==> src/rtl/segment_scan_ctrl_if.sv <==
// Display-sequencer bus: control/data sources in, scan phase, digit mask and
// latched display word out. The controller takes the slave side.
interface segment_scan_ctrl_if;
  logic        enable;
  logic        edit_mode;
  logic [1:0]  edit_field;
  logic        blink_sync;
  logic [11:0] time_data;
  logic [11:0] set_data;
  logic [2:0]  byte_status;
  logic [3:0]  segment_byte_control;
  logic [11:0] data_show;
  logic        frame_tick;

  modport master (
    output enable, edit_mode, edit_field, blink_sync, time_data, set_data,
    input  byte_status, segment_byte_control, data_show, frame_tick
  );

  modport slave (
    input  enable, edit_mode, edit_field, blink_sync, time_data, set_data,
    output byte_status, segment_byte_control, data_show, frame_tick
  );
endinterface

==> src/rtl/segment_scan_ctrl.sv <==
// Scan sequencer for a 4-digit 7-segment display: steps the scan phase, blinks
// the digits of the field being edited and latches the shown word only at
// frame boundaries so the display never tears.
module segment_scan_ctrl #(
  parameter int unsigned SCAN_DIV     = 1000,
  parameter int unsigned BLINK_FRAMES = 250
) (
  input logic                clock,
  input logic                reset,
  segment_scan_ctrl_if.slave bus
);

  localparam int unsigned PreW = (SCAN_DIV > 1) ? $clog2(SCAN_DIV) : 1;
  localparam int unsigned BlkW = (BLINK_FRAMES > 1) ? $clog2(BLINK_FRAMES) : 1;
  localparam logic [PreW-1:0] PreLast  = PreW'(SCAN_DIV - 1);
  localparam logic [BlkW-1:0] BlkLast  = BlkW'(BLINK_FRAMES - 1);
  localparam logic [5:0]      FieldMax = 6'd59;

  typedef enum logic {PhVisible, PhHidden} blink_phase_e;

  logic [PreW-1:0] prescaler_q, prescaler_d;
  logic [2:0]      byte_status_q, byte_status_d;
  logic            frame_tick_q, frame_tick_d;
  logic [11:0]     data_show_q, data_show_d;
  logic            load_pending_q, load_pending_d;
  logic [BlkW-1:0] blink_cnt_q, blink_cnt_d;
  blink_phase_e    blink_phase_q, blink_phase_d;
  logic [3:0]      mask_q, mask_d;
  logic [1:0]      edit_field_q;

  logic        step;
  logic        wrap;
  logic        edit_change;
  logic [11:0] src;

  function automatic logic [5:0] sat_field(input logic [5:0] f);
    return (f > FieldMax) ? FieldMax : f;
  endfunction

  assign step        = bus.enable && (prescaler_q == PreLast);
  assign wrap        = step && (byte_status_q == 3'd7);
  assign edit_change = (bus.edit_field != edit_field_q);
  assign src         = bus.edit_mode ? bus.set_data : bus.time_data;

  // Next-state for scan, data latch, blink and the digit mask.
  always_comb begin
    prescaler_d    = prescaler_q;
    byte_status_d  = byte_status_q;
    frame_tick_d   = 1'b0;
    data_show_d    = data_show_q;
    load_pending_d = load_pending_q;
    blink_cnt_d    = blink_cnt_q;
    blink_phase_d  = blink_phase_q;
    mask_d         = 4'b0000;

    if (!bus.enable) begin
      // Display off: scan parked at phase 0, next enable reloads the word.
      prescaler_d    = '0;
      byte_status_d  = 3'd0;
      blink_cnt_d    = '0;
      blink_phase_d  = PhVisible;
      load_pending_d = 1'b1;
    end else begin
      prescaler_d  = step ? '0 : prescaler_q + PreW'(1);
      frame_tick_d = wrap;
      if (step) begin
        byte_status_d = byte_status_q + 3'd1;
      end
      if (wrap || load_pending_q) begin
        data_show_d    = {sat_field(src[11:6]), sat_field(src[5:0])};
        load_pending_d = 1'b0;
      end
      // A restart request wins over a toggle falling on the same frame.
      if (bus.blink_sync || edit_change) begin
        blink_cnt_d   = '0;
        blink_phase_d = PhVisible;
      end else if (wrap) begin
        if (blink_cnt_q == BlkLast) begin
          blink_cnt_d   = '0;
          blink_phase_d = (blink_phase_q == PhVisible) ? PhHidden : PhVisible;
        end else begin
          blink_cnt_d = blink_cnt_q + BlkW'(1);
        end
      end
      // Mask follows the phase being registered now, so both change together.
      mask_d = 4'b1111;
      if (blink_phase_d == PhHidden) begin
        if (bus.edit_field[0]) mask_d[1:0] = 2'b00;
        if (bus.edit_field[1]) mask_d[3:2] = 2'b00;
      end
    end
  end

  // State registers with synchronous reset.
  always_ff @(posedge clock) begin
    if (reset) begin
      prescaler_q    <= '0;
      byte_status_q  <= 3'd0;
      frame_tick_q   <= 1'b0;
      data_show_q    <= 12'd0;
      load_pending_q <= 1'b1;
      blink_cnt_q    <= '0;
      blink_phase_q  <= PhVisible;
      mask_q         <= 4'b0000;
      edit_field_q   <= 2'b00;
    end else begin
      prescaler_q    <= prescaler_d;
      byte_status_q  <= byte_status_d;
      frame_tick_q   <= frame_tick_d;
      data_show_q    <= data_show_d;
      load_pending_q <= load_pending_d;
      blink_cnt_q    <= blink_cnt_d;
      blink_phase_q  <= blink_phase_d;
      mask_q         <= mask_d;
      edit_field_q   <= bus.edit_field;
    end
  end

  assign bus.byte_status          = byte_status_q;
  assign bus.segment_byte_control = mask_q;
  assign bus.data_show            = data_show_q;
  assign bus.frame_tick           = frame_tick_q;

endmodule

==> src/flat_wrapper.sv <==
// flat-port wrapper written by rule: the top's interface ports become plain ports
module segment_scan_ctrl_flat 
#(
  parameter int unsigned SCAN_DIV     = 1000,
  parameter int unsigned BLINK_FRAMES = 250
)
  (clock, reset, bus_enable, bus_edit_mode, bus_edit_field, bus_blink_sync, bus_time_data, bus_set_data, bus_byte_status, bus_segment_byte_control, bus_data_show, bus_frame_tick);
  segment_scan_ctrl_if bus_i ();
  input logic clock;
  input logic reset;
  input wire logic [$bits(bus_i.enable)-1:0] bus_enable;
  input wire logic [$bits(bus_i.edit_mode)-1:0] bus_edit_mode;
  input wire logic [$bits(bus_i.edit_field)-1:0] bus_edit_field;
  input wire logic [$bits(bus_i.blink_sync)-1:0] bus_blink_sync;
  input wire logic [$bits(bus_i.time_data)-1:0] bus_time_data;
  input wire logic [$bits(bus_i.set_data)-1:0] bus_set_data;
  output wire logic [$bits(bus_i.byte_status)-1:0] bus_byte_status;
  output wire logic [$bits(bus_i.segment_byte_control)-1:0] bus_segment_byte_control;
  output wire logic [$bits(bus_i.data_show)-1:0] bus_data_show;
  output wire logic [$bits(bus_i.frame_tick)-1:0] bus_frame_tick;
  assign bus_i.enable = bus_enable;
  assign bus_i.edit_mode = bus_edit_mode;
  assign bus_i.edit_field = bus_edit_field;
  assign bus_i.blink_sync = bus_blink_sync;
  assign bus_i.time_data = bus_time_data;
  assign bus_i.set_data = bus_set_data;
  assign bus_byte_status = bus_i.byte_status;
  assign bus_segment_byte_control = bus_i.segment_byte_control;
  assign bus_data_show = bus_i.data_show;
  assign bus_frame_tick = bus_i.frame_tick;
  segment_scan_ctrl #(.SCAN_DIV(SCAN_DIV), .BLINK_FRAMES(BLINK_FRAMES)) u_core (.clock(clock), .reset(reset), .bus(bus_i));
endmodule
==> config.mk <==
export PLATFORM = asap7
export DESIGN_NAME = segment_scan_ctrl_flat
export DESIGN_NICKNAME = d
export VERILOG_FILES = /design/src/rtl/segment_scan_ctrl_if.sv /design/src/rtl/segment_scan_ctrl.sv /design/src/flat_wrapper.sv
export SDC_FILE = /design/constraint.sdc
export NUM_CORES = 1
export LEC_CHECK = 0
export BUFFER_PORTS_ARGS = -buffer_cell BUFx3_ASAP7_75t_R
export CAP_MARGIN = 10
export CORE_UTILIZATION = 59
export CORNER = WC
export DETAILED_ROUTE_END_ITERATION = 16
export GPL_ROUTABILITY_DRIVEN = 1
export PLACE_DENSITY_LB_ADDON = 0.3
export SETUP_SLACK_MARGIN = 5.0
export SLEW_MARGIN = 20
export SYNTH_ARGS = -nofsm -noshare
export SYNTH_HDL_FRONTEND = slang
export SYNTH_SLANG_ARGS = --single-unit
==> constraint.sdc <==
# times in ps, capacitances in fF
create_clock -name clock -period 1170 [get_ports clock]
set_input_delay 58.5 -clock clock [delete_from_list [all_inputs] [get_ports clock]]
set_output_delay 58.5 -clock clock [all_outputs]
set_load 2 [all_outputs]
==> asap7_excerpts/config.mk <==
# From asap7/config.mk (excerpt)
# A value set with ?= is a default, which the design's own settings replace.
export DONT_USE_CELLS          = *x1p*_ASAP7* *xp*_ASAP7*
export DONT_USE_CELLS          += SDF* ICG*
export IO_PLACER_H             ?= M4
export IO_PLACER_V             ?= M5
export PLACE_DENSITY ?= 0.60
export MIN_ROUTING_LAYER       ?= M2
export MIN_CLK_ROUTING_LAYER   ?= M4
export MAX_ROUTING_LAYER       ?= M7
==> asap7_excerpts/tech.lef <==
# From asap7/lef/asap7_tech_1x_201209.lef (excerpt)
LAYER M1
  TYPE ROUTING ;
  DIRECTION VERTICAL ;
  PITCH 0.036 ;
  WIDTH 0.018 ;
END M1
LAYER M2
  TYPE ROUTING ;
  DIRECTION HORIZONTAL ;
  WIDTH 0.018 ;
  PITCH 0.045 0.036 ;
END M2
LAYER M3
  TYPE ROUTING ;
  DIRECTION VERTICAL ;
  PITCH 0.036 ;
  WIDTH 0.018 ;
END M3
LAYER M4
  TYPE ROUTING ;
  DIRECTION HORIZONTAL ;
  PITCH 0.048 ;
  WIDTH 0.024 ;
END M4
LAYER M5
  TYPE ROUTING ;
  DIRECTION VERTICAL ;
  PITCH 0.048 ;
  WIDTH 0.024 ;
END M5
LAYER M6
  TYPE ROUTING ;
  DIRECTION HORIZONTAL ;
  PITCH 0.064 ;
  WIDTH 0.032 ;
END M6
LAYER M7
  TYPE ROUTING ;
  DIRECTION VERTICAL ;
  PITCH 0.064 ;
  WIDTH 0.032 ;
  TYPE ROUTING ;
  DIRECTION VERTICAL ;
END M7
# From asap7/lef/asap7sc7p5t_28_R_1x_220121a.lef (excerpt)
SITE asap7sc7p5t
  CLASS CORE ;
  SIZE 0.054 BY 0.270 ;
END asap7sc7p5t
==> asap7_excerpts/setRC.tcl <==
# From asap7/setRC.tcl (excerpt)
# kohm/um and fF/um, for estimates until the routed wires are extracted.
set_layer_rc -layer M2 -resistance 4.62311E-02 -capacitance 1.84542E-01
set_layer_rc -layer M3 -resistance 3.63251E-02 -capacitance 1.53955E-01
set_layer_rc -layer M4 -resistance 2.03083E-02 -capacitance 1.89434E-01
set_layer_rc -layer M5 -resistance 1.93005E-02 -capacitance 1.71593E-01
set_layer_rc -layer M6 -resistance 1.18619E-02 -capacitance 1.76146E-01
set_layer_rc -layer M7 -resistance 1.25311E-02 -capacitance 1.47030E-01
set_wire_rc -signal -resistance 3.23151E-02 -capacitance 1.73323E-01
set_wire_rc -clock -resistance 5.13971E-02 -capacitance 1.44549E-01
==> asap7_excerpts/cells.lib <==
/* Parts of the Liberty data used for synthesis and timing (excerpt, values as in the source). It
   holds, for a selection of cell families, the type with the most instances after synthesis of run
   1. It also covers part of the worst setup path after layout of run 1. Delay tables are given for
   some arcs of that path. The other tables are samples, cut to their first index points. All files
   have the units and conditions of the first. Everything else is left out. */
/* asap7/lib/NLDM/asap7sc7p5t_INVBUF_RVT_SS_nldm_220122.lib.gz */
library (asap7sc7p5t_INVBUF_RVT_SS_nldm_211120) {
  delay_model : table_lookup;
  capacitive_load_unit (1,ff);
  leakage_power_unit : "1pW";
  time_unit : "1ps";
  voltage_unit : "1V";
  nom_temperature : 100;
  nom_voltage : 0.63;
  operating_conditions (PVT_0P63V_100C) {
    process : 1;
    temperature : 100;
    voltage : 0.63;
  }
  cell (INVx1_ASAP7_75t_R) {
    area : 0.04374;
    leakage_power () {
      value : 707.158;
    }
    pin (Y) {
      direction : output;
      function : "!A";
    }
    pin (A) {
      direction : input;
      capacitance : 0.578766;
    }
  }
}
/* asap7/lib/NLDM/asap7sc7p5t_OA_RVT_SS_nldm_211120.lib.gz */
library (asap7sc7p5t_OA_RVT_SS_nldm_211120) {
  lu_table_template (delay_template_7x7_x1) {
    variable_1 : input_net_transition;
    variable_2 : total_output_net_capacitance;
  }
  cell (OA31x2_ASAP7_75t_R) {
    area : 0.2187;
    pin (Y) {
      direction : output;
      function : "(A1 * B1) + (A2 * B1) + (A3 * B1)";
      timing () {
        related_pin : "A2";
        timing_sense : positive_unate;
        timing_type : combinational;
        cell_fall (delay_template_7x7_x1) {
          index_1 ("5, 10, 20, 40, 80, 160, 320");
          index_2 ("1.44, 2.88, 5.76, 11.52, 23.04, 46.08, 92.16");
          values ( \
            "36.4971, 41.8951, 50.7156, 65.9421, 94.4076, 150.358, 261.91", \
            "37.677, 43.094, 51.9225, 67.1494, 95.6223, 151.575, 263.133", \
            "39.9509, 45.3691, 54.1777, 69.4179, 97.8967, 153.858, 265.416", \
            "44.241, 49.5904, 58.3991, 73.6599, 102.137, 158.083, 269.643", \
            "51.0104, 56.6557, 65.7931, 81.2652, 109.795, 165.732, 277.279", \
            "59.7797, 65.7743, 75.1446, 91.155, 120.14, 176.115, 287.692", \
            "69.9285, 76.5017, 86.6321, 102.922, 132.04, 187.979, 299.931" \
          );
        }
      }
    }
    pin (A1) {
      direction : input;
      capacitance : 0.82115;
    }
    pin (A2) {
      direction : input;
      capacitance : 0.825409;
    }
    pin (A3) {
      direction : input;
      capacitance : 1.00409;
    }
    pin (B1) {
      direction : input;
      capacitance : 0.466158;
    }
  }
}
/* asap7/lib/NLDM/asap7sc7p5t_SEQ_RVT_SS_nldm_220123.lib */
library (asap7sc7p5t_SEQ_RVT_SS_nldm_220123) {
  lu_table_template (delay_template_7x7) {
    variable_1 : input_net_transition;
    variable_2 : total_output_net_capacitance;
  }
  power_lut_template (passive_power_template_7x1) {
    variable_1 : input_transition_time;
  }
  cell (DFFHQNx1_ASAP7_75t_R) {
    area : 0.2916;
    leakage_power () {
      value : 3148.24;
    }
    pin (QN) {
      direction : output;
      function : "IQN";
      timing () {
        related_pin : "CLK";
        timing_sense : non_unate;
        timing_type : rising_edge;
        cell_fall (delay_template_7x7) {
          index_1 ("5, 10, 20, 40, 80, 160, 320");
          index_2 ("0.72, 1.44, 2.88, 5.76, 11.52, 23.04, 46.08");
          values ( \
            "68.9433, 77.2515, 90.3294, 109.369, 140.568, 197.644, 309.42", \
            "70.7562, 79.0601, 92.1511, 111.196, 142.39, 199.458, 311.233", \
            "74.375, 82.6789, 95.7604, 114.813, 145.952, 203.077, 314.854", \
            "81.2066, 89.5065, 102.591, 121.647, 152.842, 209.916, 321.694", \
            "91.8459, 100.137, 113.216, 132.27, 163.476, 220.554, 332.333", \
            "106.723, 115.02, 128.135, 147.19, 178.431, 235.508, 347.295", \
            "127.73, 135.986, 149.019, 168.13, 199.333, 256.593, 368.331" \
          );
        }
      }
    }
    pin (CLK) {
      direction : input;
      capacitance : 0.446638;
      internal_power () {
        when : "(!D * !QN)";
        fall_power (passive_power_template_7x1) {
          index_1 ("5, 10");
          values ( \
            "0.451302, 0.449199" \
          );
        }
      }
    }
    pin (D) {
      direction : input;
      capacitance : 0.524726;
    }
    ff (IQN,IQNN) {
      clocked_on : "CLK";
      next_state : "!D";
    }
  }
}
/* asap7/lib/NLDM/asap7sc7p5t_SIMPLE_RVT_SS_nldm_211120.lib.gz */
library (asap7sc7p5t_SIMPLE_RVT_SS_nldm_211120) {
  lu_table_template (delay_template_7x7_x1) {
    variable_1 : input_net_transition;
    variable_2 : total_output_net_capacitance;
  }
  power_lut_template (power_template_7x7_x1) {
    variable_1 : input_transition_time;
    variable_2 : total_output_net_capacitance;
  }
  cell (AND2x2_ASAP7_75t_R) {
    area : 0.08748;
    leakage_power () {
      value : 2258.46;
    }
    pin (Y) {
      direction : output;
      function : "(A * B)";
    }
    pin (A) {
      direction : input;
      capacitance : 0.447496;
    }
    pin (B) {
      direction : input;
      capacitance : 0.490388;
    }
  }
  cell (NAND2x1_ASAP7_75t_R) {
    area : 0.08748;
    leakage_power () {
      value : 1019.9;
    }
    pin (Y) {
      direction : output;
      function : "(!A) + (!B)";
      internal_power () {
        related_pin : "B";
        rise_power (power_template_7x7_x1) {
          index_1 ("5, 10");
          index_2 ("0.72, 1.44, 2.88");
          values ( \
            "0.154834, 0.159677, 0.1632", \
            "0.148475, 0.154539, 0.158739" \
          );
        }
      }
    }
    pin (A) {
      direction : input;
      capacitance : 0.924899;
    }
    pin (B) {
      direction : input;
      capacitance : 0.924444;
    }
  }
  cell (OR3x1_ASAP7_75t_R) {
    area : 0.08748;
    pin (Y) {
      direction : output;
      function : "(A) + (B) + (C)";
      timing () {
        related_pin : "A";
        timing_sense : positive_unate;
        timing_type : combinational;
        cell_fall (delay_template_7x7_x1) {
          index_1 ("5, 10, 20, 40, 80, 160, 320");
          index_2 ("0.72, 1.44, 2.88, 5.76, 11.52, 23.04, 46.08");
          values ( \
            "40.2782, 45.7847, 54.8203, 70.3233, 98.9317, 154.837, 266.233", \
            "41.0128, 46.5391, 55.5728, 71.062, 99.6926, 155.596, 266.997", \
            "43.2267, 48.7517, 57.772, 73.2835, 101.901, 157.831, 269.216", \
            "48.7704, 54.2611, 63.2867, 78.7947, 107.433, 163.352, 274.741", \
            "58.1873, 64.1409, 73.3708, 89.0467, 117.685, 173.83, 285.179", \
            "71.2779, 77.2032, 86.6937, 102.781, 132.016, 187.896, 299.295", \
            "89.822, 96.1613, 106.068, 122.492, 151.865, 208.502, 320.693" \
          );
        }
      }
    }
    pin (A) {
      direction : input;
      capacitance : 0.549179;
    }
    pin (B) {
      direction : input;
      capacitance : 0.510903;
    }
    pin (C) {
      direction : input;
      capacitance : 0.511424;
    }
  }
}
# [Yosys cells after proc, flatten, opt, wreduce, memory -nomap -nowiden]
# Index checks and enable logic that the tools add are counted.
[totals] regBits=42 latchBits=0 mem_bits_rw=0 rom_bits=0 in_bits=31 output_inout_bits=20 wordCells=39 n_memories=0
[op_classes] n_addsub=3 n_mul=0 n_div=0 magnitude_cmp=2 n_eq_ne=4 n_shift=0 n_mux=12 bitwise_logic=1 n_reduce_logical=8
[op_table] op="6-bit > comparator (second input constant)" count=2
[op_table] op="12-bit 2-to-1 mux" count=1
[op_table] op="6-bit 2-to-1 mux" count=2
[op_table] op="10-bit by 1-bit adder with 10-bit output (second input constant)" count=1
[op_table] op="10-bit equality test (second input constant)" count=1
[op_table] op="8-bit by 1-bit adder with 8-bit output (second input constant)" count=1
[op_table] op="8-bit equality test (second input constant)" count=1
[op_table] op="8-bit 2-to-1 mux" count=1
[op_table] op="3-bit OR reduction" count=2
[op_table] op="1-bit 2-to-1 mux" count=5
[op_table] op="2-bit 2-to-1 mux" count=2
[op_table] op="4-bit 2-to-1 mux" count=1
[op_table] op="3-bit by 1-bit adder with 3-bit output (second input constant)" count=1
[op_table] op="3-bit equality test (second input constant)" count=1
[op_table] op="1-bit logical AND" count=2
[op_table] op="1-bit logical OR" count=2
[op_table] op="2-bit != test" count=1
[op_table] op="2-bit AND reduction" count=1
[op_table] op="2-bit OR reduction" count=1
[op_table] op="1-bit NOT" count=1

# [Longest topological paths before layout]
# Gate-level depths: netlist of run 1.
[depth] ltp_word=7 depth_mapped=7 mapped_depth_nobuf=5

# [Worst setup path before layout of run 1]
# OpenSTA, ideal clock, no wires.
[synth_timing] path_kind="reg2reg" startpoint="reg u_core.prescaler_q[0]" endpoint="reg u_core.data_show_q[3], in the netlist u_core.bus.data_show[3]" setup_time_ps=27.3 arrival_time_ps=446.8 t_required_ps=1142.7 slack_ps=695.9 path_stages_with_launch=8 n_path_buf=2 period_less_slack_ps=474.1 path_cell_list="DFFHQNx1 -> OR3x1 -> OR5x1 -> OA31x2 -> BUFx4f -> NAND2x1 -> OA211x2 -> BUFx3"
[synth_via] elab_chain_cells=5
[synth_lines] element="start: declaration" line="segment_scan_ctrl.sv:21" source="logic [PreW-1:0] prescaler_q, prescaler_d;"
[synth_lines] element="start signal: assignment" line="segment_scan_ctrl.sv:107" source="prescaler_q <= prescaler_d;"
[synth_lines] element="10-bit equality test" line="segment_scan_ctrl.sv:40" source="assign step = bus.enable && (prescaler_q == PreLast);"
[synth_lines] element="1-bit logical AND" line="segment_scan_ctrl.sv:40"
[synth_lines] element="1-bit logical AND" line="segment_scan_ctrl.sv:41" source="assign wrap = step && (byte_status_q == 3'd7);"
[synth_lines] element="1-bit logical OR" line="segment_scan_ctrl.sv:69" source="if (wrap || load_pending_q) begin"
[synth_lines] element="2-bit AND reduction (no source line)"
[synth_lines] element="end signal: assignment" line="segment_scan_ctrl.sv:110" source="data_show_q <= data_show_d;"
[synth_lines] element="end: declaration" line="segment_scan_ctrl.sv:24" source="logic [11:0] data_show_q, data_show_d;"
# Every way passes these cells.
# A chain may end at the register's enable or synchronous reset.

# [Worst setup path in the final report of run 1]
[layout_timing] startpoint="reg u_core.prescaler_q[0]" endpoint="reg u_core.data_show_q[8], in the netlist u_core.bus.data_show[8]"
# Same word-level chain as after synthesis.

# [Use of the excerpt's cells after synthesis of run 1]
[synth_cell_usage] cell_type="DFFHQNx1" count=40 area_um2=11.664
[synth_cell_usage] cell_type="NAND2x1" count=27 area_um2=2.362
[synth_cell_usage] cell_type="INVx1" count=27 area_um2=1.181
[synth_cell_usage] cell_type="AND2x2" count=19 area_um2=1.662
[synth_cell_usage] cell_type="OR3x1" count=9 area_um2=0.787
[synth_cell_usage] cell_type="OA31x2" count=1 area_um2=0.219
[synth_cell_usage] cell_type="types not in the excerpt (17)" count=112 area_um2=11.737
[synth_cell_usage] cell_type="all cells" count=235 area_um2=29.612

# [Slew, load and delay along the final worst setup path of run 1]
# Extracted parasitics: loads include the wires, and delays are computed at the effective capacitance, not at the whole load.
[layout_launch] path_kind="reg2reg" launch_clock_arrival_ps=80.9
[layout_path_arcs] cell_type="DFFHQNx1" arc="CLK->QN" edges="rise->fall" input_wire_delay_ps=0.0 input_transition_ps=59.8 load_fF=3.92 arc_delay_ps=114.6
[layout_path_arcs] cell_type="OR3x1" arc="A->Y" edges="fall->fall" input_wire_delay_ps=0.1 input_transition_ps=66.6 load_fF=3.67 arc_delay_ps=74.2
[layout_path_arcs] cell_type="OR5x1" arc="E->Y" edges="fall->fall" input_wire_delay_ps=0.2 input_transition_ps=50.0 load_fF=4.16 arc_delay_ps=104.2
[layout_path_arcs] cell_type="OA31x2" arc="A2->Y" edges="fall->fall" input_wire_delay_ps=0.2 input_transition_ps=64.1 load_fF=19.32 arc_delay_ps=96.1
[layout_path_arcs] cell_type="OR4x1" arc="A->Y" edges="fall->fall" input_wire_delay_ps=1.6 input_transition_ps=113.9 load_fF=1.04 arc_delay_ps=76.1
[layout_path_arcs] cell_type="AOI21x1" arc="A2->Y" edges="fall->rise" input_wire_delay_ps=0.1 input_transition_ps=27.6 load_fF=0.65 arc_delay_ps=19.8
[layout_capture] arrival_time_ps=568.1 t_required_ps=1228.9 slack_ps=660.7

==> flow_summary.yaml, run 1 <==
timing:
  fin_setup_tns_ps: 0
  drv_slew: 0
  hold_slack_ps: 4.850
  finalCritPeriodShare_pct: 43.53
  hold_viol: 0
  fin_crit_ps: 509.3
  final.setup_skew_ps: 8.321
  max_freq_mhz: 1964
  slew_headroom_pct: 48.08
  worst_pin_slew_ps: 166.1
  rsz0062_at_grt: "no"
  finalSetupViolCount: 0
run:
  maxCapViolCount: 0
floorplan:
  fp.dieW_um: 9.084
  num_rows: 25
  dieArea_um2: 82.52
  ios: 51
  die_h_um: 9.084
  coreArea_um2: 47.39
  start_util_pct: 62.49
cells_and_area:
  layout_common_cells: "BUFx3, DFFHQNx1, INVx1, NAND2x1, AND2x2"
  syn_to_final_growth_pct: 18.07
  final_nets: 308
  register_area_um2: 11.66
  drive_gt1_share_pct: 41.37
  fin_util_pct: 73.78
  fillCellCount: 253
  multiInputGateArea_um2: 15.12
  antenna_cells: 0
  layout_commonest_cell: "BUFx3"
critical_path:
  crit_family: "simple AND/OR/NAND/NOR gates"
  path_cells: "OR3x1 -> OR5x1 -> OA31x2 -> OR4x1 -> AOI21x1"
  reg2reg_slack_ps: 661
  max_stage_delay_ps: 115
  crit_buf_inv: 0
  required_ps: 1229
  cp.arrival_ps: 568
  cp_max_fo: 24
  criticalPathCategory: "reg -> reg"
  timing.critical_path.to_type: "register"
  crit_slowest_cell: "DFFHQNx1"
  crit_path_start_kind: "register"
power_and_ir_drop:
  power_density_nw_per_um2: 1824
  peakVddDrop_mv: 0.5507
  power.total_uw: 63.77
  total_leakage_power_uw: 0.4322
synthesis:
  synth_nets: 266
  synth-seq-cells: 40
  synth_area_per_cell_um2: 0.1260
  synth_area_leaders: "DFFHQNx1, NAND2x1, AND2x2"
  ys_warn_count: 1
  synth_area_leader_cell: "DFFHQNx1"
  netlist.area_leader.share_pct: 39.39
  syn-cell-area_um2: 29.61
  synthCells: 235
  yosysSeqAreaShare_pct: 39.39
  ys_types: 23
clock_tree:
  cts_tree: "built"
  clock_tree.buffer_depth: 2
  clk_pin_slew_worst_paths_ps: 60
  h-tree-depth: 2
  clock-root-buffer: "BUFx2"
  clkLatencyLatePin_ps: 81
  cts-buffers-inserted: 5
  clock-sinks: 40
placement:
  gp_congestion: 0.4829
  portBuffers: 50
  dpl.hpwl_um: 386.1
global_route:
  grt_max_degree: 25
  grt_pass1_vias: 2053
  gr-total-overflow: 0
  grt_use_total_pct: 8.107
  grt_pass1_wl_um: 842
drt:
  wire_per_inst_um: 1.500
  route.detailed.drc: 0
  firstDrtPassIters: 2
  ant_nets: 0
  drtIter0Drc: 55
  vias: 2062
  vias_per_cell: 6.287
  drt_wl_total_um: 492
min_path:
  hold_path_class: "in -> reg"
run_status:
  status: "completed"
==> metal layers <==
layer | track usage, % | vias up | wire length (µm)
M7 | 0 | - | 0
M4 | 3.257 | 38 | 39
M3 | 15.40 | 111 | 229
M6 | 0 | 0 | 0
M5 | 4.600 | 0 | 38
M2 | 16.59 | 1051 | 185
M1 | - | 862 | -
==> Yosys cell counts <==
library cell and number:
DFFHQNx1 40, INVx1 27, NAND2x1 27, AND2x2 19, AND3x1 15, OA211x2 11
OAI21x1 11, OR4x1 11, BUFx3 10, OR2x2 9, OR3x1 9, AO21x1 8
BUFx2 7, XOR2x2 7, OR5x1 6, AND4x1 4, XNOR2x2 4, AOI21x1 3
NOR2x1 2, OA21x2 2, BUFx4f 1, BUFx6f 1, OA31x2 1
==> repair_timing <==
action / in CTS / in global routing
setup buffers: 0 / 0
gates resized for setup: 0 / 0
hold buffers: 2 / 2
endpoints found under the hold margin: 4 / 2
==> path summary, 6_finish.rpt <==
path | startpoint | end | depth (start not counted)
worst max-delay path | u_core.prescaler_q[0] | u_core.bus.data_show[8] | 5
worst min register to register | u_core.blink_cnt_q[0] | u_core.blink_cnt_q[0] | 1
worst max register to register | u_core.prescaler_q[0] | u_core.bus.data_show[8] | 5
worst min-delay path | reset | u_core.bus.data_show[2] | 3
==> power by group <==
part           switching (µW)  leakage [µW]  internal (µW)
logic                    4.23         0.311           5.61
clock network            10.6        0.0150           9.52
registers               0.645         0.106           32.7
total                    15.5         0.432           47.9
==> cells by family (layout without fill, tap and decap cells) <==
logic type / after synthesis / after routing / synth area share [%]
xor gates and xnor gates: 11 / 11 / 5.958
buffers and inverters: 46 / 89 / 9.552
DFF: 40 / 40 / 39.39
and+or+nand+nor: 102 / 102 / 31.46
AOI/OAI and AO/OA: 36 / 36 / 13.64
==> final cells by class <==
| cell class | count | share of cell area, % |
|---|---|---|
| sequential | 40 | 33.36 |
| tap | 50 | 4.170 |
| multi-input combinational | 149 | 43.24 |
| clock buffer | 7 | 2.210 |
| clock inverter | 1 | 0.2919 |
| inverter | 27 | 3.378 |
| timing repair buffer | 54 | 13.34 |
==> registers in the layout (all words and copies together) (netlist names) <==
register and cells:
u_core.blink_cnt_q 8, u_core.blink_phase_q 1, u_core.bus.byte_status 3, u_core.bus.data_show 12, u_core.bus.frame_tick 1, u_core.bus.segment_byte_control 2
u_core.edit_field_q 2, u_core.load_pending_q 1, u_core.prescaler_q 10
==> through the flow <==
stage	cells	setup WS (ps)	area (µm²)
after global routing	328	645.8	34.96
after CTS	326	662.4	34.82
after floorplan	235	695.9	29.61
after detailed placement	316	674.2	33.80
final	328	660.7	34.96
after global placement	316	682.9	33.80
==> worst register-to-register path: stages (launching register included) <==
cell      delay [ps]
DFFHQNx1         115
OR3x1             74
OR5x1            104
OA31x2            96
OR4x1             78
AOI21x1           20
Note: power is estimated with default switching activity, not from simulation.
==> inputs of run 2 (changes only) <==
--- a/config.mk
+++ b/config.mk
@@ -5,9 +5,10 @@
 export SDC_FILE = /design/constraint.sdc
 export NUM_CORES = 1
 export LEC_CHECK = 0
+export ABC_AREA = 1
 export BUFFER_PORTS_ARGS = -buffer_cell BUFx3_ASAP7_75t_R
 export CAP_MARGIN = 10
-export CORE_UTILIZATION = 59
+export CORE_UTILIZATION = 51
 export CORNER = WC
 export DETAILED_ROUTE_END_ITERATION = 16
 export GPL_ROUTABILITY_DRIVEN = 1
==> constraint.sdc (replaced) <==
# times in ps, capacitances in fF
create_clock -name clock -period 460 [get_ports clock]
set_input_delay 23 -clock clock [delete_from_list [all_inputs] [get_ports clock]]
set_output_delay 23 -clock clock [all_outputs]
set_load 2 [all_outputs]
==> run 2 against run 1 <==
Combinational power grew to 2.8 times the previous value. Global-route usage fell by 1.5 points. Clock skew rose by 1.8 ps. Area after synthesis grew 19%. Synthesized cell count rose by 24%. Sequential share of layout area decreased by 5.6 points. Largest cell class unchanged. Setup slack worse by 620 ps. Clock power rose by 100%.
==> flow_summary.yaml, run 2 <==
drt:
  wire_per_inst_um: 1.305
  ant_nets: 0
  firstDrtPassIters: 2
  drtIter0Drc: 46
  vias_per_cell: 5.777
  route.detailed.drc: 0
  vias: 2386
  drt_wl_total_um: 539
power_and_ir_drop:
  power_density_nw_per_um2: 3656
  pwr-share-comb_pct: 18.4
  pwr-share-seq_pct: 54.8
  p_int_uw: 108.9
  p_clk_share_pct: 26.8
  peakVddDrop_mv: 1.144
  swShare_pct: 28.88
  total_leakage_power_uw: 0.4947
  p_switching_uw: 44.40
min_path:
  hold_path_depth: 5
  worstHoldEndpoint: "u_core.bus.data_show[11]"
  worstHoldStart: "bus_time_data[11]"
  hold_path_class: "in -> reg"
clock_tree:
  clock-root-buffer: "BUFx2"
  clock-sinks: 40
  clkLatencyLatePin_ps: 83
  clock_tree.buffer_depth: 2
  h-tree-depth: 2
  cts_tree: "built"
  postCtsSetupBuffers: 0
  cts_resized: 0
  cts-buffers-inserted: 5
  hold_buffers: 13
  clk_pin_slew_worst_paths_ps: 63
run:
  maxCapViolCount: 0
cells_and_area:
  drive_gt1_share_pct: 31.73
  layout_common_cells: "INVx1, BUFx3, DFFHQNx1"
  layout_commonest_cell: "INVx1"
  largest_register_ffs: 12
  syn_to_final_growth_pct: 19.46
  final_nets: 383
  final_area_um2: 42.06
  antenna_cells: 0
  fillCellCount: 376
synthesis:
  synth_area_per_cell_um2: 0.1210
  synth-seq-cells: 40
  netlist.area_leader.share_pct: 33.13
  synth_area_leader_cell: "DFFHQNx1"
  synthArstFlopShare_pct: 0
  ys_warn_count: 1
  synthCells: 291
  synthFlopType: "DFFHQNx1"
  syn-cell-area_um2: 35.21
  yosysSeqAreaShare_pct: 33.13
  ys_types: 27
  synth.most_common_cell: "INVx1"
  synthTopCellsByCount: "INVx1, DFFHQNx1, NAND2x1"
  synth_area_leaders: "DFFHQNx1, AOI21x1, NAND2x1"
  synth_nets: 322
floorplan:
  coreArea_um2: 66.92
  start_util_pct: 52.61
  fp.dieW_um: 10.31
  num_rows: 30
  ios: 51
  dieArea_um2: 106.3
  die_h_um: 10.31
critical_path:
  max_stage_delay_ps: 110
  required_ps: 518
  crit_slowest_cell: "DFFHQNx1"
  criticalPathCategory: "reg -> reg"
  crit_path_start_kind: "register"
  cp_max_fo: 24
  timing.critical_path.to_type: "register"
  crit_family: "flip-flops"
  r2r_start: "u_core.prescaler_q[5]"
  crit_buf_inv: 2
  reg2reg_to: "u_core.bus.data_show[10]"
  cp.arrival_ps: 478
  path_cells: "INVx3 -> NAND2x2 -> NOR2x1 -> NAND3x2 -> OAI21x1 -> BUFx5 -> AO21x1 -> AOI21x1"
  reg2regPathDepth: 8
  reg2reg_slack_ps: 40
run_status:
  status: "completed"
global_route:
  grt_max_degree: 25
  grt_pass1_vias: 2291
  grt_pass1_wl_um: 938
  grt_use_total_pct: 6.595
  gr-total-overflow: 0
timing:
  max_freq_mhz: 2381
  hold_viol: 0
  setup_ws_ps: 39.95
  slew_headroom_pct: 42.73
  worst_pin_slew_ps: 183.3
  final.setup_skew_ps: 10.09
  finalSetupViolCount: 0
  fin_crit_ps: 420.0
  hold_slack_ps: 3.836
  finalCritPeriodShare_pct: 91.31
  fin_setup_tns_ps: 0
  rsz0062_at_grt: "no"
  drv_slew: 0
placement:
  portBuffers: 50
  dp_slack_ps: 54.40
  dpl.hpwl_um: 427.9
  placed_cell_area_um2: 40.47
  gp_congestion: 0.5243
-- run 2: worst max-delay path by stage --
stage	to	slack (ps)	start	cells past startpoint
floorplan	u_core.bus.data_show[11]	80	u_core.prescaler_q[5]	8
global placement	u_core.bus.data_show[9]	62	u_core.prescaler_q[0]	7
detailed placement	u_core.bus.data_show[11]	54	u_core.prescaler_q[5]	8
CTS	u_core.bus.data_show[11]	39	u_core.prescaler_q[5]	8
global route	u_core.bus.data_show[5]	24	u_core.prescaler_q[9]	8
finish	u_core.bus.data_show[10]	40	u_core.prescaler_q[5]	8
-- run 2: layer usage --
| metal | wire, µm | GRT usage [%] | vias up |
|---|---|---|---|
| M1 | - | - | 1036 |
| M2 | 215 | 13.78 | 1222 |
| M3 | 257 | 12.71 | 99 |
| M4 | 43 | 3.144 | 29 |
| M5 | 22 | 2.609 | 0 |
| M6 | 0 | 0 | 0 |
| M7 | 0 | 0 | - |
-- run 2: logic make-up (layout without fill, tap and decap cells) --
group / Yosys count / count (layout) / synth area share [%]
buf+inv: 68 / 130 / 10.39
simple gates: 110 / 110 / 33.33
xor+xnor: 5 / 5 / 2.277
compound gates: 68 / 68 / 20.87
flops: 40 / 40 / 33.13
-- run 2: final cells by class --
| type | count | area (µm²) | area share [%] |
|---|---|---|---|
| clock buffer | 5 | 0.3645 | 0.8666 |
| timing repair buffer | 66 | 5.584 | 13.28 |
| multi-input combinational | 183 | 19.89 | 47.28 |
| inverter | 56 | 2.537 | 6.031 |
| clock inverter | 3 | 0.2770 | 0.6586 |
| tap | 60 | 1.750 | 4.159 |
| sequential | 40 | 11.66 | 27.73 |
-- run 2: power groups by stage --
stage | Sequential, µW | Clock (µW) | Combinational [µW]
2_1_floorplan | 87.5 | 0 | 19.2
3_5_place_dp | 87.7 | 0 | 27.0
6_report | 84.3 | 41.2 | 28.3
3_3_place_gp | 87.7 | 0 | 26.7
5_1_grt | 84.6 | 44.0 | 29.8
4_1_cts | 84.4 | 42.1 | 28.5
-- run 2: worst min-delay path, stage by stage --
cell and delay, ps:
BUFx3 21, INVx1 12, OAI21x1 17, NAND3x1 25
AOI21x1 17
-- run 2: stage by stage --
step / power, µW / utilization, % / cells
3_3_place_gp: 114.4 / 60.48 / 392
2_1_floorplan: 106.8 / - / 291
3_5_place_dp: 114.7 / 60.48 / 392
5_1_grt: 158.4 / 62.85 / 413
6_report: 153.8 / 62.85 / 413
4_1_cts: 154.9 / 62.85 / 413
==> inputs of run 3 (changes only) <==
--- a/config.mk
+++ b/config.mk
@@ -12,7 +12,7 @@
 export CORNER = WC
 export DETAILED_ROUTE_END_ITERATION = 16
 export GPL_ROUTABILITY_DRIVEN = 1
-export PLACE_DENSITY_LB_ADDON = 0.3
+export PLACE_DENSITY = 0.78
 export SETUP_SLACK_MARGIN = 5.0
 export SLEW_MARGIN = 20
 export SYNTH_ARGS = -nofsm -noshare
==> run 3 against run 2 <==
Final cell count did not move. Clock-buffer cell count is 1 higher. Utilization increased by 0.52 points. Register-to-register slack hardly changed. Wire length rose by 0.74%. Via count grew 0.63%. Non-clock buffer count stayed put. Sequential cell count is the same. Critical path type unchanged. Critical endpoint unchanged.
==> flow_summary.yaml, run 3 (synthesized netlist as in run 2, its figures left out) <==
run_status:
  status: "completed"
critical_path:
  cp_max_fo: 24
  required_ps: 517
  criticalPathCategory: "reg -> reg"
  crit_path_start_kind: "register"
  crit_slowest_cell: "DFFHQNx1"
  path_cells: "INVx3 -> NAND2x2 -> NOR2x1 -> NAND3x2 -> OAI21x1 -> BUFx5 -> AO21x1 -> AOI21x1"
  max_stage_delay_ps: 109
  timing.critical_path.to_type: "register"
  crit_buf_inv: 2
  cp.arrival_ps: 477
  crit_family: "flip-flops"
placement:
  portBuffers: 50
  dpl.hpwl_um: 435.7
  gp_congestion: 0.5183
floorplan:
  num_rows: 30
  fp.dieW_um: 10.31
  die_h_um: 10.31
  ios: 51
  dieArea_um2: 106.3
  coreArea_um2: 66.92
  start_util_pct: 52.61
timing:
  hold_viol: 0
  worst_pin_slew_ps: 186.1
  hold_slack_ps: 4.125
  finalSetupViolCount: 0
  fin_setup_tns_ps: 0
  finalCritPeriodShare_pct: 91.25
  drv_slew: 0
  max_freq_mhz: 2382
  rsz0062_at_grt: "no"
  slew_headroom_pct: 41.85
  final.setup_skew_ps: 11.19
  fin_crit_ps: 419.7
power_and_ir_drop:
  power_density_nw_per_um2: 4001
  total_leakage_power_uw: 0.5032
  peakVddDrop_mv: 2.136
cells_and_area:
  syn_to_final_growth_pct: 20.45
  layout_common_cells: "INVx1, BUFx3, DFFHQNx1"
  antenna_cells: 0
  final_nets: 383
  largest_register_ffs: 12
  layout_commonest_cell: "INVx1"
  fillCellCount: 392
  drive_gt1_share_pct: 31.73
  fin_util_pct: 63.38
drt:
  ant_nets: 0
  drt_wl_total_um: 543
  m2_length_um: 205
  route.m3.wl_um: 266
  wire_per_inst_um: 1.315
  route.detailed.drc: 0
  vias_per_cell: 5.814
  wl_m4_um: 44
  drtIter0Drc: 83
  vias: 2401
  firstDrtPassIters: 2
clock_tree:
  cts-buffers-inserted: 5
  clock-sinks: 40
  clkLatencyLatePin_ps: 84
  clock-root-buffer: "BUFx2"
  h-tree-depth: 2
  postCtsSetupBuffers: 0
  cts_tree: "built"
  hold_buffers: 13
  clock_tree.buffer_depth: 2
  cts_resized: 0
  clk_pin_slew_worst_paths_ps: 62
global_route:
  grt_pass1_wl_um: 935
  grt_max_degree: 25
  grt_pass1_vias: 2298
  grt_use_total_pct: 6.569
  gr-total-overflow: 0
run:
  maxCapViolCount: 0
min_path:
  hold_path_class: "in -> reg"
## run 3: per-stage QoR
step                total power (µW)  std cells  instance area [µm²]  worst slack [ps]
detailed placement             114.7        392                40.47             56.84
global route                   174.4        413                42.41             23.28
CTS                            170.8        413                42.41             42.26
global placement               114.4        392                40.47             61.58
floorplan                      106.8        291                35.21             80.48
finish                         169.7        413                42.41             40.26
## run 3: routing by layer
layer / track usage (%) / up-vias / part of all wire [%]
M1: - / 1037 / -
M2: 12.96 / 1233 / 38
M3: 13.38 / 101 / 49
M4: 2.844 / 30 / 8.1
M5: 2.804 / 0 / 5.0
M6: 0 / 0 / 0
M7: 0 / - / 0
## run 3: area by class of cell
| cell class | instances | area [µm²] | area share, % |
|---|---|---|---|
| Clock inverter | 2 | 0.1895 | 0.4469 |
| Multi-Input combinational cell | 183 | 19.89 | 46.89 |
| Tap cell | 60 | 1.750 | 4.125 |
| Sequential cell | 40 | 11.66 | 27.50 |
| Clock buffer | 6 | 0.8019 | 1.891 |
| Inverter | 56 | 2.537 | 5.981 |
| Timing Repair Buffer | 66 | 5.584 | 13.17 |
## run 3: report_power, final
group	switching [µW]	internal, µW	total [µW]
Combinational	13.9	13.9	28.2
Clock	29.2	28.0	57.2
Sequential	1.27	83.0	84.3
## run 3: final timing paths
| path | start | endpoint | slack (ps) | cells after the start |
|---|---|---|---|---|
| worst min register to register | u_core.prescaler_q[7] | u_core.prescaler_q[7] | 78 | 1 |
| worst min-delay path | bus_time_data[9] | u_core.bus.data_show[9] | 4 | 5 |
| worst max-delay path | u_core.prescaler_q[5] | u_core.bus.data_show[10] | 40 | 8 |
| worst max register to register | u_core.prescaler_q[5] | u_core.bus.data_show[10] | 40 | 8 |
## run 3: tightest hold or removal path, stage by stage
cell,delay [ps]
BUFx3,21
INVx1,12
OAI21x1,18
NAND3x1,25
AOI21x1,17
